**src/rtl/cbd_prescale_ctr_if.sv**
```systemverilog
// Control/status bundle of the CBD-family prescaler.
// EN, CAI, LD, D and ONESHOT flow from the controlling logic into the counter.
// Q, CAO and BUSY flow back out of it.
// The controller uses the master modport and the counter uses the slave modport.
interface cbd_prescale_ctr_if #(
  parameter int WIDTH = 8
);
  logic             EN;       // count enable
  logic             CAI;      // carry-in
  logic             LD;       // load/start strobe
  logic [WIDTH-1:0] D;        // reload value
  logic             ONESHOT;  // mode select, captured on LD
  logic [WIDTH-1:0] Q;        // current count
  logic             CAO;      // carry-out, combinational
  logic             BUSY;     // counter is running

  modport master (
    output EN, CAI, LD, D, ONESHOT,
    input  Q, CAO, BUSY
  );

  modport slave (
    input  EN, CAI, LD, D, ONESHOT,
    output Q, CAO, BUSY
  );
endinterface

```
**src/rtl/cbd_prescale_ctr.sv**
```systemverilog
// Loadable, cascadable down-counter prescaler for the CBD slice chain.
// CAO feeds the CAI input of the first downstream 1-bit slice.
// In continuous mode it pulses once every (reload+1) qualified carry-in cycles.
// In one-shot mode it pulses once and then returns to idle.
// Ports:
//   CLK  rising-edge clock
//   CD   synchronous active-high reset
//   bus  slave side of cbd_prescale_ctr_if:
//          EN, CAI, LD, D, ONESHOT are inputs
//          Q, CAO, BUSY are outputs
module cbd_prescale_ctr #(
  parameter int WIDTH = 8
) (
  input logic                CLK,
  input logic                CD,
  cbd_prescale_ctr_if.slave  bus
);

  typedef enum logic {
    IDLE = 1'b0,
    RUN  = 1'b1
  } state_t;

  state_t           state;
  logic [WIDTH-1:0] q;
  logic [WIDTH-1:0] rld;
  logic             os;
  logic             tick;
  logic             running;

  // The next count after a qualified cycle.
  // A zero count wraps to the reload value.
  // The one-shot stop is handled by the state logic, not here.
  // The decrement therefore never underflows.
  function automatic logic [WIDTH-1:0] next_count(
    input logic [WIDTH-1:0] cur,
    input logic [WIDTH-1:0] reload
  );
    if (cur == '0) next_count = reload;
    else           next_count = cur - 1'b1;
  endfunction

  // Any encoding other than RUN is treated as IDLE.
  assign running = (state == RUN);

  // LD and CD both suppress the tick.
  // As a result, a load or reset never emits a carry in the same cycle.
  assign tick    = running && bus.EN && bus.CAI && !bus.LD && !CD;

  assign bus.CAO  = tick && (q == '0);
  assign bus.Q    = q;
  assign bus.BUSY = running;

  always_ff @(posedge CLK) begin
    if (CD) begin
      q     <= '0;
      rld   <= '0;
      os    <= 1'b0;
      state <= IDLE;
    end else if (bus.LD) begin
      q     <= bus.D;
      rld   <= bus.D;
      os    <= bus.ONESHOT;
      state <= RUN;
    end else begin
      case (state)
        RUN: begin
          if (tick) begin
            if (q == '0 && os) begin
              // One-shot terminal count: keep Q at zero and stop.
              state <= IDLE;
            end else begin
              q <= next_count(q, rld);
            end
          end
        end
        default: begin
          // IDLE holds the last count. Only LD leaves this state.
          state <= IDLE;
        end
      endcase
    end
  end

endmodule

```
**src/flat_wrapper.sv**
```systemverilog
// flat-port wrapper written by rule: the top's interface ports become plain ports
module cbd_prescale_ctr_flat 
#(
  parameter int WIDTH = 8
)
  (CLK, CD, bus_EN, bus_CAI, bus_LD, bus_D, bus_ONESHOT, bus_Q, bus_CAO, bus_BUSY);
  cbd_prescale_ctr_if #(.WIDTH(WIDTH)) bus_i ();
  input logic CLK;
  input logic CD;
  input wire logic [$bits(bus_i.EN)-1:0] bus_EN;
  input wire logic [$bits(bus_i.CAI)-1:0] bus_CAI;
  input wire logic [$bits(bus_i.LD)-1:0] bus_LD;
  input wire logic [$bits(bus_i.D)-1:0] bus_D;
  input wire logic [$bits(bus_i.ONESHOT)-1:0] bus_ONESHOT;
  output wire logic [$bits(bus_i.Q)-1:0] bus_Q;
  output wire logic [$bits(bus_i.CAO)-1:0] bus_CAO;
  output wire logic [$bits(bus_i.BUSY)-1:0] bus_BUSY;
  assign bus_i.EN = bus_EN;
  assign bus_i.CAI = bus_CAI;
  assign bus_i.LD = bus_LD;
  assign bus_i.D = bus_D;
  assign bus_i.ONESHOT = bus_ONESHOT;
  assign bus_Q = bus_i.Q;
  assign bus_CAO = bus_i.CAO;
  assign bus_BUSY = bus_i.BUSY;
  cbd_prescale_ctr #(.WIDTH(WIDTH)) u_core (.CLK(CLK), .CD(CD), .bus(bus_i));
endmodule
```
**config.mk**
```make
export PLATFORM = asap7
export DESIGN_NAME = cbd_prescale_ctr_flat
export DESIGN_NICKNAME = d
export VERILOG_FILES = /design/src/rtl/cbd_prescale_ctr_if.sv /design/src/rtl/cbd_prescale_ctr.sv /design/src/flat_wrapper.sv
export SDC_FILE = /design/constraint.sdc
export NUM_CORES = 1
export LEC_CHECK = 0
export BUFFER_PORTS_ARGS = -buffer_cell BUFx2_ASAP7_75t_R
export CORE_ASPECT_RATIO = 0.75
export CORE_MARGIN = 3
export CORE_UTILIZATION = 40
export CORNER = TC
export CTS_BUF_LIST = BUFx2_ASAP7_75t_R
export CTS_CLUSTER_DIAMETER = 10
export CTS_CLUSTER_SIZE = 25
export DETAILED_ROUTE_END_ITERATION = 10
export MAX_ROUTING_LAYER = M5
export PLACE_DENSITY = 0.74
export SETUP_SLACK_MARGIN = 40.0
export SYNTH_ARGS = -nofsm -noshare
export SYNTH_HDL_FRONTEND = slang
export SYNTH_SLANG_ARGS = --single-unit
```
**constraint.sdc**
```tcl
# times in ps, capacitances in fF
create_clock -name CLK -period 360 [get_ports CLK]
set_input_delay 54 -clock CLK [delete_from_list [all_inputs] [get_ports CLK]]
set_output_delay 54 -clock CLK [all_outputs]
set_load 1 [all_outputs]
```
==> impl.org, run 1 <==
** Worst setup path
- End point of the critical path :: bus_CAO
- Top fanout value on the critical path :: 8
- Setup slack, reg-to-reg :: between 70 and 80 ps
- Critical register-to-register path endpoint :: u_core.bus.Q[0]
- The critical path is of the reg2out type.
- In this run the worst setup path begins at u_core.bus.Q[1].
- In this run the critical register-to-register path is launched from u_core.bus.Q[1].
- The worst setup path is captured at an output pin.
- Crit path max-delay cell type :: DFFHQNx1_ASAP7_75t_R
- Crit start category :: flop
- The critical path goes through AND4x1, NAND2x1, NOR2x1, BUFx2.
- Critical Path Max Stage Delay :: just under 80 ps
- For the worst setup path, the data required time is between 300 and 400 ps.
- Worst Path Arrival :: 250 ps
- Depth of the worst register-to-register path :: 5

** Synthesis
- Of the total synthesized cell area, the portion taken by AND, OR, NAND and NOR gates is 0.217.
- Main combinational cell family by area after synthesis :: compound AO/OA/AOI/OAI gates
- Distinct cell type count after synthesis :: 23
- A synthesized cell averages 0.127 sq um.
- The synthesized-area fraction occupied by ao, oa, aoi and oai cells came to 0.297.
- For this run, the number of Yosys warnings is 1.
- The number of nets handed over by synthesis was 128.
- Synthesized-area fraction occupied by adder cells :: 0
- After synthesis the netlist holds a flip-flop and latch count of 18.
- Synthesized-area fraction occupied by xor and xnor cells :: 0.0333
- Portion of the post-synthesis area used by sequential elements :: 0.363
- Counting every instance in the synthesized netlist gives 114.
- Cell area after synthesis :: 14.4 sq um

** Clock tree
- Setup Fix Bufs, Post-CTS :: 0
- After clock tree synthesis, the clock-pin slew on the worst setup and hold paths is roughly 33 ps.
- The longest clock path from root to sink contains 2 buffers.
- The tree is rooted in a BUFx2_ASAP7_75t_R.
- The number of clock buffers added by TritonCTS is 3.
- The number of gates resized after CTS was 0.
- Number of H-tree levels :: 1
- Post-CTS Hold Fix Bufs :: 0
- Counting every sink on the clock net gives 18.
- TritonCTS clock tree :: built
- Worst-Skew Late Latency :: about 46 ps

** Flow run
- The tool flagged a number of max-cap violations equal to 0.

** Routing
- After detailed routing, the M3 layer carries 131 um of wire.
- M2 wire length :: about 110 um
- The detail route stage leaves a number of antenna-violating nets equal to 0.
- Average vias per placed instance :: slightly above 6
- 1st-pass router iterations :: 3
- The routed design has 307 um of wire.
- After the first detailed-routing iteration, the DRC count stood at 14.
- Top metal layer carrying routed signals :: M5
- Detailed routing placed a total of 40 um of wire on M4.
- After detailed routing, the number of remaining DRC violations is 0.
- Via total after detailed routing :: 1,070
- Detail-routed net length per standard cell :: between 1.5 and 2 um

** Power
- Combinational power share :: 0.281
- NetSw :: 0.0413 mW
- Cell internal power was estimated by the tool at ~0.093 mW.
- Power per cell area :: 7950 mW/mm^2
- Switching Share :: 0.307
- Portion of total power attributed to the clock network :: 0.211
- For this design the static power due to leakage is between 10 and 15 nW.
- Power comes to around 0.13 mW.
- The share of total power dissipated in sequential elements is 0.508.
- Worst ir drop on vdd :: ~2.0 mV

** Placed design
- Buffers placed on the I/O ports in this run total 23.
- Before CTS, the worst setup slack after placement is about 75 ps.
- The wire-length estimate of the detail-placed layout is 249 um.
- At the end of routability-driven placement, the weighted congestion stood at 0.516.

** STA
- Setup repair after global routing left no endpoint under its margin.
- Max-slew violation count :: 0
- For the pin with the worst max-slew slack, the measured transition is ~86 ps.
- On the final layout, the worst hold slack is about 26 ps.
- Of the available clock period, the critical path in the final layout requires 0.845.
- Max Clock Freq :: ~3.3 GHz
- Final setup slack of the worst path :: 55.8 ps
- Setup violations remaining at the end of the flow were counted as 0.
- Counting I/O delays and the setup requirement, the final critical path takes around 300 ps.
- Max Clock Skew :: 3.95 ps
- The hold violation total from the final report is 0.
- Max-slew headroom at the worst pin :: 0.730
- Summed over all failing endpoints, the final setup total negative slack is 0 ps.

** Cells and area
- 0 antenna diodes ended up in the layout.
- Compared with the post-synthesis result, the final layout area differs by 17.3%.
- Layout cell share with drive strength beyond 1 :: 0.390
- Final net count :: approximately 150
- Utilization after layout :: 0.504
- The layout has ~180 filler cells.

** Die
- Core Rows :: 18
- I/O Pins :: 24
- From left edge to right edge, the die measures approximately 13 um.
- After floorplanning, the core was sized to cover around 34 sq um.
- The die covers 145 sq um.
- Chip height :: around 11 um
- Initial standard-cell utilization of the core :: 0.430

** Global route
- For this run the aggregate overflow at the end of global routing stands at 0.
- Across every metal layer, demand over resource in global routing totals 0.0353.
- The via count of the first global-routing pass was 1,034.
- Entering global routing, the biggest net connects 22 pins.
- Wire length of the first global-routing pass :: just under 500 um

** Worst hold path
- Worst min-delay path class :: in2reg

** Outcome
- Run status :: complete, no violations
[worst max-delay path, delay by kind of cell (launching register included)]
kind                   cells  cell delay [ps]
AND/OR/NAND/NOR            3              102
flip-flops                 1               79
buffers and inverters      1               22
[worst min path at each step]
stage                          startpoint         endpoint  cells past startpoint
after CTS                        bus_D[6]    u_core.rld[6]                      3
after global placement    u_core.bus.Q[3]  u_core.bus.Q[3]                      1
final                            bus_D[6]    u_core.rld[6]                      3
after global routing             bus_D[6]    u_core.rld[6]                      3
after detailed placement  u_core.bus.Q[3]  u_core.bus.Q[3]                      1
after floorplan           u_core.bus.Q[3]  u_core.bus.Q[3]                      1
[kinds of logic after synthesis]
logic type / count (synthesis)
XOR/XNOR: 3
AO/OA/AOI/OAI: 36
buffers and inverters: 22
flip-flops: 18
AND/OR/NAND/NOR: 35
[state kept, by name (all words and copies together), names as in the netlist]
name / cells
u_core.bus.BUSY: 1
u_core.rld: 8
u_core.os: 1
u_core.bus.Q: 8
[placed cells by master, fill, tap and decap left out]
cell type	n
DFFHQNx1_ASAP7_75t_R	18
OR2x2_ASAP7_75t_R	2
XNOR2x2_ASAP7_75t_R	3
NAND2x1_ASAP7_75t_R	12
INVx2_ASAP7_75t_R	1
OA211x2_ASAP7_75t_R	9
OAI21x1_ASAP7_75t_R	2
AOI211x1_ASAP7_75t_R	4
AND4x1_ASAP7_75t_R	3
OA21x2_ASAP7_75t_R	6
BUFx3_ASAP7_75t_R	1
AND3x1_ASAP7_75t_R	5
AO221x1_ASAP7_75t_R	4
OR3x1_ASAP7_75t_R	1
AND2x2_ASAP7_75t_R	4
AO32x1_ASAP7_75t_R	1
AOI21x1_ASAP7_75t_R	4
OR4x1_ASAP7_75t_R	1
BUFx2_ASAP7_75t_R	26
AO21x1_ASAP7_75t_R	6
NOR2x1_ASAP7_75t_R	6
INVx1_ASAP7_75t_R	16
AND3x2_ASAP7_75t_R	1
[power groups by stage]
stage | registers, mW | logic, mW | clock network (mW)
6_report | 0.0683 | 0.0379 | 0.0284
5_1_grt | 0.0687 | 0.0402 | 0.0307
4_1_cts | 0.0683 | 0.0382 | 0.0292
3_5_place_dp | 0.0708 | 0.0380 | 0
3_3_place_gp | 0.0706 | 0.0378 | 0
2_1_floorplan | 0.0701 | 0.0323 | 0
[per-stage QoR]
step	instances	area, sq um
2_1_floorplan	114	14.4
3_3_place_gp	168	16.7
3_5_place_dp	168	16.7
4_1_cts	172	16.9
5_1_grt	172	16.9
6_report	172	16.9
[layout make-up]
type                       instances  area (sq um)  share of cell area
clock buffer                       3         0.219              0.0129
clock inverter                     1        0.0583             0.00344
inverter                          16         0.700              0.0413
multi-input combinational         74          7.90               0.466
sequential                        18          5.25               0.310
tap                               36          1.05              0.0620
timing repair buffer              24          1.76               0.104
[metal layers]
metal | track usage | up-vias
M1 | - | 437
M2 | 0.0548 | 551
M3 | 0.0465 | 62
M4 | 0.0204 | 20
M5 | 0.0124 | 0
M6 | - | 0
M7 | - | -
[synth_stat cells]
cell | n | share of area
AND2x2_ASAP7_75t_R | 4 | 0.024
AND3x1_ASAP7_75t_R | 5 | 0.030
AND3x2_ASAP7_75t_R | 1 | 0.0071
AND4x1_ASAP7_75t_R | 3 | 0.021
AO21x1_ASAP7_75t_R | 6 | 0.036
AO221x1_ASAP7_75t_R | 4 | 0.040
AO32x1_ASAP7_75t_R | 1 | 0.0081
AOI211x1_ASAP7_75t_R | 4 | 0.048
AOI21x1_ASAP7_75t_R | 4 | 0.032
BUFx2_ASAP7_75t_R | 3 | 0.015
BUFx3_ASAP7_75t_R | 1 | 0.0061
BUFx6f_ASAP7_75t_R | 2 | 0.020
DFFHQNx1_ASAP7_75t_R | 18 | 0.36
INVx1_ASAP7_75t_R | 16 | 0.048
NAND2x1_ASAP7_75t_R | 12 | 0.073
NOR2x1_ASAP7_75t_R | 6 | 0.036
OA211x2_ASAP7_75t_R | 9 | 0.073
OA21x2_ASAP7_75t_R | 6 | 0.042
OAI21x1_ASAP7_75t_R | 2 | 0.016
OR2x2_ASAP7_75t_R | 2 | 0.012
OR3x1_ASAP7_75t_R | 1 | 0.0061
OR4x1_ASAP7_75t_R | 1 | 0.0071
XNOR2x2_ASAP7_75t_R | 3 | 0.033
(Power assumes the default switching activity.)
==> run 2: changes to the inputs <==
ABC_AREA = 1   (was not set)
PLACE_DENSITY = 0.73   (was 0.74)
clock period = 290 ps   (was 360 ps; I/O delays follow)
==> run 2 against run 1 <==
Effect of this change: register-to-register slack got worse by 24 ps; setup slack worse by 18 ps; clock skew decreased by 0.36 ps; global-route usage rose by 0.37 points; clock power grew 27%; sequential share of layout area decreased by 7.0 points; die area up 8.8%; largest cell class unchanged; critical endpoint unchanged; sequential power up 21%.
==> impl.org, run 2 <==
** STA
- Max-slew violation count :: 0 (unchanged)
- Setup repair after global routing missed its margin :: true (was false)
- The setup skew after layout is 3.59 ps (was 3.95 ps).
- The tightest hold margin was 20.6 ps (was 25.6 ps).
- Final setup slack of the worst path :: 37.7 ps (was 55.8 ps)
- Minimum period implied by the final worst setup slack :: around 250 ps
- Timing would allow up to slightly below 4 GHz.
- Setup total negative slack :: 0 ps (unchanged)
- Worst-Margin Slew :: 101 ps (was 86.4 ps)
- The number of endpoints failing setup at the final stage was 0 (unchanged).
- Dividing the final minimum period by the clock period gives 0.870.
- The hold violation total from the final report is 0 (unchanged).
- The headroom to the max-slew limit was 0.683 (was 0.730).

** Synthesis
- The sequential cell area fraction in the yosys report was 0.308 (was 0.363).
- Synthesized-area fraction occupied by adder cells :: 0 (unchanged)
- Most used standard cells in the synthesized netlist: NOR2x1_ASAP7_75t_R (26), DFFHQNx1_ASAP7_75t_R (18), NAND2x1_ASAP7_75t_R (18) (was DFFHQNx1_ASAP7_75t_R (18), INVx1_ASAP7_75t_R (16), NAND2x1_ASAP7_75t_R (12)).
- Cell area after synthesis :: 17.0 sq um (was 14.4 sq um)
- Area contributors post-synth :: DFFHQNx1_ASAP7_75t_R (31%), NOR2x1_ASAP7_75t_R (13%), NAND3x1_ASAP7_75t_R (10%) (was DFFHQNx1_ASAP7_75t_R (36%), NAND2x1_ASAP7_75t_R (7.3%), OA211x2_ASAP7_75t_R (7.3%))
- The synthesized-area fraction occupied by ao, oa, aoi and oai cells came to 0.192 (was 0.297).
- Simple-gate portion of the synthesized area :: 0.402 (was 0.217)
- The proportion of register bits with asynchronous set or reset after synthesis came to 0 (unchanged).
- Cells after synthesis :: 138 (was 114)
- Main combinational cell family by area after synthesis :: simple AND/OR/NAND/NOR gates (was compound AO/OA/AOI/OAI gates)
- The average instance area after synthesis came to 0.123 sq um (was 0.127 sq um).
- Net Count, Synth :: 152 (was 128)
- The dominant cell by count in the synthesized netlist is NOR2x1_ASAP7_75t_R (was DFFHQNx1_ASAP7_75t_R).
- Most area-hungry cell type in the Yosys netlist :: DFFHQNx1_ASAP7_75t_R (unchanged)
- The synthesis warning total came to 1 (unchanged).
- Distinct cell type count after synthesis :: 17 (was 23)
- Top-area cell type share of the netlist area :: 0.308 (was 0.363)
- Number of synthesized register bits :: 18 (unchanged)
- The xor-xnor portion of the synthesized cell area was 0.0471 (was 0.0333).
- The main flop type after synthesis was DFFHQNx1_ASAP7_75t_R (unchanged).

** Die
- The total I/O pin count came to 24 (unchanged).
- The area of the core region was 40.5 sq um (was 33.6 sq um).
- Core Rows :: 20 (was 18)
- The overall die area was 158 sq um (was 145 sq um).
- Initial standard-cell utilization of the core :: 0.420 (was 0.430)
- Overall die width :: 13.5 um (was 12.9 um)
- Chip height :: 11.7 um (was 11.2 um)

** Power
- The largest voltage drop on the vdd net was 2.67 mV (was 1.98 mV).
- Combinational power share :: 0.400 (was 0.281)
- The total power per unit cell area is 9030 mW/mm^2 (was 7950 mW/mm^2).
- The power share of the clock group was 0.182 (was 0.211).
- Switching Share :: 0.359 (was 0.307)
- Leakage power :: 16.8 nW (was 12.5 nW)
- The net load switching power came to 0.0709 mW (was 0.0413 mW).
- The internal cell power came to 0.126 mW (was 0.0933 mW).
- Sequential group share of total power :: 0.418 (was 0.508)

** Routing
- Via total after detailed routing :: 1,250 (was 1,070)
- The detailed-routed wire length on M4 is 35 um (was 40 um).
- The sum of routed wire segments on M2 was 142 um (was 112 um).
- The number of remaining DRC errors is 0 (unchanged).
- The total iterations of the first detailed-routing run was 3 (unchanged).
- Detail-routed net length per standard cell :: 1.70 um (was 1.78 um)
- Number of design-rule violations left by the first detailed-router iteration :: 18 (was 14)
- The post-route antenna net violation count was 0 (unchanged).
- The routed wire length on M3 is 177 um (was 131 um).
- The per-cell via count in the routed design came to 5.66 (was 6.22).
- The total wire length after detailed routing was 375 um (was 307 um).

** Worst setup path
- Type of destination of the critical path :: output pin (unchanged)
- Worst Path Arrival :: 209 ps (was 250 ps)
- Data required time of the worst path :: 247 ps (was 306 ps)
- The largest fanout of any net on the critical path is 2 (was 8).
- Setup slack, reg-to-reg :: 50 ps (was 73 ps)
- Start-to-end type of the worst setup path :: reg2out (unchanged)
- Launch point of the critical path :: u_core.bus.Q[6] (was u_core.bus.Q[1])
- Worst R2R Start :: u_core.bus.BUSY (was u_core.bus.Q[1])
- The category of the worst setup path launch point is a flop (unchanged).

** Cells and area
- Layout cell share with drive strength beyond 1 :: 0.376 (was 0.390)
- The number of nets in the finished design was 196 (was 151).
- Utilization after layout :: 0.540 (was 0.504)
- Final std cells w/o fill :: 221 (was 172)
- The most common cell after layout, fill and taps aside is BUFx2_ASAP7_75t_R (unchanged).
- Antenna cells :: 0 (unchanged)
- Relative area change from synthesis to final layout :: 28.4% (was 17.3%)
- Leading cell types in the layout, fill and taps excluded :: BUFx2_ASAP7_75t_R (25), NOR2x1_ASAP7_75t_R (24), BUFx3_ASAP7_75t_R (19), DFFHQNx1_ASAP7_75t_R (18), NAND2x1_ASAP7_75t_R (16) (was BUFx2_ASAP7_75t_R (26), DFFHQNx1_ASAP7_75t_R (18), INVx1_ASAP7_75t_R (16), NAND2x1_ASAP7_75t_R (12), OA211x2_ASAP7_75t_R (9))

** Clock tree
- The total clock sinks was 18 (unchanged).
- The buffer cell driving the clock tree root is BUFx2_ASAP7_75t_R (unchanged).
- TritonCTS clock tree :: built (unchanged)
- Clock buffer count from CTS :: 3 (unchanged)
- The number of buffers inserted for hold repair after clock tree synthesis is 0 (unchanged).
- The clock input transition at the sequential cells of the worst setup and hold paths was 34 ps (was 33 ps).
- The clock insertion delay at the later pin of the skew report is 46 ps (about the same).
- Clock Path Buffers :: 2 (unchanged)
- The maximum level of the CTS H-tree is 1 (unchanged).

** Worst hold path
- The beginning of the worst hold path was bus_D[0] (was bus_D[6]).
- The worst hold-check path type was in2reg (unchanged).

** Global route
- Maximum number of pins on one net before global-route repair :: 16 (was 22)
- The residual overflow from global routing was 0 (unchanged).
- Vias in the first global route :: 1,307 (was 1,034)
- The overall track demand over capacity in global routing came to 0.0390 (was 0.0353).
- The first-pass GRT wire length was 613 um (was 497 um).

** Placed design
- Half-perimeter wire length after detailed placement :: 301 um (was 249 um)
- Placer Congestion :: 0.541 (was 0.516)
- Placed instance count :: 204 (was 168)
- The pre-CTS worst setup slack is 35.6 ps (was 75.4 ps).
- Buffers added on ports :: 23 (unchanged)

** Outcome
- Run status :: complete, no violations (unchanged)

** Flow run
- The reported max-cap violation count came to 0 (unchanged).
## run 2: repair_timing
action                     4_1_cts  5_1_grt
hold endpoints to repair         0        0
setup endpoints to repair        2        8
setup buffers                   11        1
gates cloned                     0        1
gates resized for setup          3        0
pin swaps                        3        3
## run 2: layout make-up
| class | instances | area [sq um] |
|---|---|---|
| Fill cell | 234 | 18.7 |
| Sequential cell | 18 | 5.25 |
| Timing Repair Buffer | 41 | 3.27 |
| Tap cell | 40 | 1.17 |
| Clock inverter | 1 | 0.0583 |
| Clock buffer | 3 | 0.219 |
| Inverter | 14 | 0.642 |
| Multi-Input combinational cell | 104 | 11.3 |
## run 2: path summary, 6_finish.rpt
kind | to | cells after the start
max | bus_CAO | 5
min | u_core.rld[0] | 3
min reg2reg | u_core.rld[4] | 2
max reg2reg | u_core.bus.Q[6] | 6
## run 2: through the flow
step / instance area [sq um] / power [mW]
floorplan: 17.1 / 0.141
global placement: 20.3 / 0.155
global route: 21.9 / 0.205
finish: 21.9 / 0.197
detailed placement: 20.3 / 0.156
CTS: 21.7 / 0.198
## run 2: worst max-delay path: stages (launching register included)
cell                  delay [ps]
DFFHQNx1_ASAP7_75t_R          62
NAND2x1_ASAP7_75t_R           25
NOR2x2_ASAP7_75t_R            19
NAND2x2_ASAP7_75t_R           17
NOR3x1_ASAP7_75t_R            16
BUFx3_ASAP7_75t_R             23
## run 2: kinds of logic (layout without fill, tap and decap cells)
kind of cell	count (synthesis)	after routing
AO/OA/AOI/OAI	31	32
flip-flops	18	18
buffers and inverters	17	59
AND/OR/NAND/NOR	67	67
XOR/XNOR	5	5
## run 2: power groups by stage
| stage | sequential (mW) | clock (mW) | combinational [mW] |
|---|---|---|---|
| final | 0.0825 | 0.0360 | 0.0789 |
| after global routing | 0.0828 | 0.0387 | 0.0831 |
| after CTS | 0.0825 | 0.0365 | 0.0786 |
| after detailed placement | 0.0874 | 0 | 0.0682 |
| after global placement | 0.0873 | 0 | 0.0673 |
| after floorplan | 0.0876 | 0 | 0.0530 |
## run 2: routing by layer
| layer | up-vias | part of all wire | track usage |
|---|---|---|---|
| M1 | 527 | - | - |
| M2 | 662 | 0.38 | 0.0586 |
| M3 | 46 | 0.47 | 0.0592 |
| M4 | 15 | 0.093 | 0.0187 |
| M5 | 0 | 0.053 | 0.00949 |
| M6 | 0 | 0 | - |
| M7 | - | 0 | - |
==> run 3: changes to the inputs <==
CAP_MARGIN = 0   (was not set)
PLACE_DENSITY = 0.75   (was 0.73)
clock period = 210 ps   (was 290 ps; I/O delays follow)
==> run 3 against run 2 <==
Effect of this change: hold slack got worse by 14 ps; highest routed layer unchanged; first-iteration DRC count fell by 44%; clock power rose by 40%; via count rose by 13%; the flow now finishes with violations (setup timing); core utilization rose by 9.4 points; critical endpoint unchanged; non-clock buffer count rose by 29; register-to-register slack got worse by 79 ps; sequential power rose by 38%; largest power group is now combinational logic; combinational power rose by 88%; global-route usage rose by 0.23 points.
==> impl.org, run 3 (synthesized netlist as in run 2, its figures left out) <==
** Global route
- Tot GR Track Use :: 0.0413 (was 0.0390)
- Wire length of the first global-routing pass :: 654 um (was 613 um)
- Vias in the first global route :: 1,377 (was 1,307)
- The largest net degree at the start of global routing is 16 (unchanged).
- The residual overflow from global routing is 0 (unchanged).

** Clock tree
- The buffer cell driving the clock tree root is BUFx2_ASAP7_75t_R (unchanged).
- TritonCTS clock tree :: built (unchanged)
- Clock buffer count from CTS :: 3 (unchanged)
- Total number of clock tree sinks :: 18 (unchanged)
- The clock insertion delay at the later pin of the skew report came to 47 ps (was 46 ps).
- The clock input transition at the sequential cells of the worst setup and hold paths is 35 ps (was 34 ps).
- Number of H-tree levels :: 1 (unchanged)
- The number of buffers inserted for hold repair after clock tree synthesis was 0 (unchanged).
- Clock Path Buffers :: 2 (unchanged)

** Worst setup path
- Crit start category :: flop (unchanged)
- The largest fanout of any net on the critical path was 2 (unchanged).
- Type of destination of the critical path :: output pin (unchanged)
- Data required time of the worst path :: 179 ps (was 247 ps)
- Worst Path Arrival :: 225 ps (was 209 ps)
- The type of the setup path with the least slack is reg2out (unchanged).

** Power
- The largest voltage drop on the vdd net was 3.85 mV (was 2.67 mV).
- The total power per unit cell area was 12,200 mW/mm^2 (was 9030 mW/mm^2).
- Leakage power :: 23.2 nW (was 16.8 nW)

** Die
- The starting density of the core came to 0.420 (unchanged).
- Die footprint :: 158 sq um (unchanged)
- Area inside the core boundary :: 40.5 sq um (unchanged)
- I/O Pins :: 24 (unchanged)
- Core Rows :: 20 (unchanged)
- Overall die width :: 13.5 um (unchanged)
- Chip height :: 11.7 um (unchanged)

** Outcome
- Run status: finished, violations left (was complete, no violations).
- The final reports fail on setup timing.

** STA
- Final setup slack of the worst path :: -46.6 ps (was 37.7 ps)
- The tightest hold margin was 6.57 ps (was 20.6 ps).
- Max-slew violation count :: 0 (unchanged)
- The pin slew with the least headroom to its limit came to 55.7 ps (was 101 ps).
- Share of the cycle needed by the critical path after routing :: 1.22
- Setup total negative slack :: -275 ps (was 0 ps)
- Minimum period implied by the final worst setup slack :: about 260 ps
- Setup-violating endpoint count in the final report :: 11 (was 0)
- Setup repair after global routing missed its margin: true (unchanged).
- The hold violation total from the final report came to 0 (unchanged).
- Max-slew headroom at the worst pin :: 0.826 (was 0.683)
- Derived from the worst setup path, the maximum achievable clock frequency is about 3.9 GHz.
- The setup skew after layout came to 5.16 ps (was 3.59 ps).

** Flow run
- The reported max-cap violation count is 0 (unchanged).

** Cells and area
- Antenna cells :: 0 (unchanged)
- The number of nets in the finished design was 225 (was 196).
- Relative area change from synthesis to final layout :: 50.7% (was 28.4%)
- The number of cells in the finished layout apart from fillers came to 250 (was 221).
- The most common cell after layout, fill and taps aside was BUFx3_ASAP7_75t_R (was BUFx2_ASAP7_75t_R).
- Leading cell types in the layout, fill and taps excluded :: BUFx3_ASAP7_75t_R (45), NOR2x1_ASAP7_75t_R (23), DFFHQNx1_ASAP7_75t_R (18), NAND2x1_ASAP7_75t_R (17), BUFx2_ASAP7_75t_R (16) (was BUFx2_ASAP7_75t_R (25), NOR2x1_ASAP7_75t_R (24), BUFx3_ASAP7_75t_R (19), DFFHQNx1_ASAP7_75t_R (18), NAND2x1_ASAP7_75t_R (16))
- The share of layout cells above drive strength 1 came to 0.519 (was 0.376).

** Routing
- Remaining antenna violation count :: 0 (unchanged)
- Number of design-rule violations left by the first detailed-router iteration :: 10 (was 18)
- DRC Markers :: 0 (unchanged)
- The via count of the routed design was 1,411 (was 1,250).
- Average vias per placed instance :: 5.64 (was 5.66)
- The total iterations of the first detailed-routing run was 3 (unchanged).
- Total wire length after detailed routing :: 432 um (was 375 um)
- The final routed wire length divided by cell count was 1.73 um (was 1.70 um).

** Placed design
- Buffers added on ports :: 23 (unchanged)
- The detailed-placement wirelength estimate was 321 um (was 301 um).
- Placer Congestion :: 0.578 (was 0.541)
- The number of placed instances, taps included was 223 (was 204).

** Worst hold path
- The worst hold-check path type was in2reg (unchanged).
run 3: cell count changes in the layout (fill, tap and decap cells not counted), moves of 8 or more:
cell                change
BUFx2_ASAP7_75t_R       -9
BUFx3_ASAP7_75t_R      +26
INVx2_ASAP7_75t_R       +8
BUFx6f_ASAP7_75t_R     +12
INVx1_ASAP7_75t_R       -9
run 3: repair_timing:
action | 4_1_cts | 5_1_grt
cloned | 1 | 0
resized for setup | 30 | 6
pin swaps | 14 | 27
hold endpoints to repair | 0 | 0
setup endpoints to repair | 19 | 19
setup buffers | 16 | 6
run 3: worst paths after layout:
path,cells after the start,start,to,slack (ps)
worst min-delay path,3,bus_D[6],u_core.rld[6],7
worst max-delay path,6,u_core.bus.Q[5],bus_CAO,-47
worst max register to register,8,u_core.bus.Q[5],u_core.bus.Q[1],-29
worst min register to register,2,u_core.rld[4],u_core.rld[4],64
run 3: per-stage QoR:
| step | power [mW] | util | setup WS [ps] | area, sq um |
|---|---|---|---|---|
| finish | 0.312 | 0.633 | -46.6 | 25.7 |
| global route | 0.321 | 0.633 | -52.2 | 25.7 |
| CTS | 0.302 | 0.611 | -45.3 | 24.8 |
| detailed placement | 0.228 | 0.545 | -10.1 | 22.1 |
| global placement | 0.227 | 0.545 | -9.46 | 22.1 |
| floorplan | 0.194 | - | -38.2 | 17.1 |
run 3: worst max-delay path, stage by stage, from the launching register on:
cell and delay, ps:
DFFHQNx1_ASAP7_75t_R 65, NAND2x1_ASAP7_75t_R 24, NOR2x2_ASAP7_75t_R 19, NAND2x2_ASAP7_75t_R 17, BUFx6f_ASAP7_75t_R 20, NOR3x2_ASAP7_75t_R 11, BUFx3_ASAP7_75t_R 20
run 3: area by class of cell:
type / count / area (sq um)
Fill cell: 207 / 14.9
Multi-Input combinational cell: 104 / 11.5
Timing Repair Buffer: 70 / 6.63
Sequential cell: 18 / 5.25
Tap cell: 40 / 1.17
Inverter: 14 / 0.787
Clock buffer: 3 / 0.219
Clock inverter: 1 / 0.0583
run 3: where the power goes:
group	switching [mW]	internal (mW)	total, mW
Clock	0.0343	0.0161	0.0504
Sequential	0.00442	0.109	0.114
Combinational	0.0709	0.0774	0.148
Total	0.110	0.203	0.312
run 3: per-layer routing:
layer | global-route usage | vias up | wire length (um)
M7 | - | - | 0
M6 | - | 0 | 0
M5 | 0.00795 | 0 | 17
M4 | 0.0198 | 15 | 44
M3 | 0.0619 | 60 | 210
M2 | 0.0650 | 752 | 160
M1 | - | 584 | -
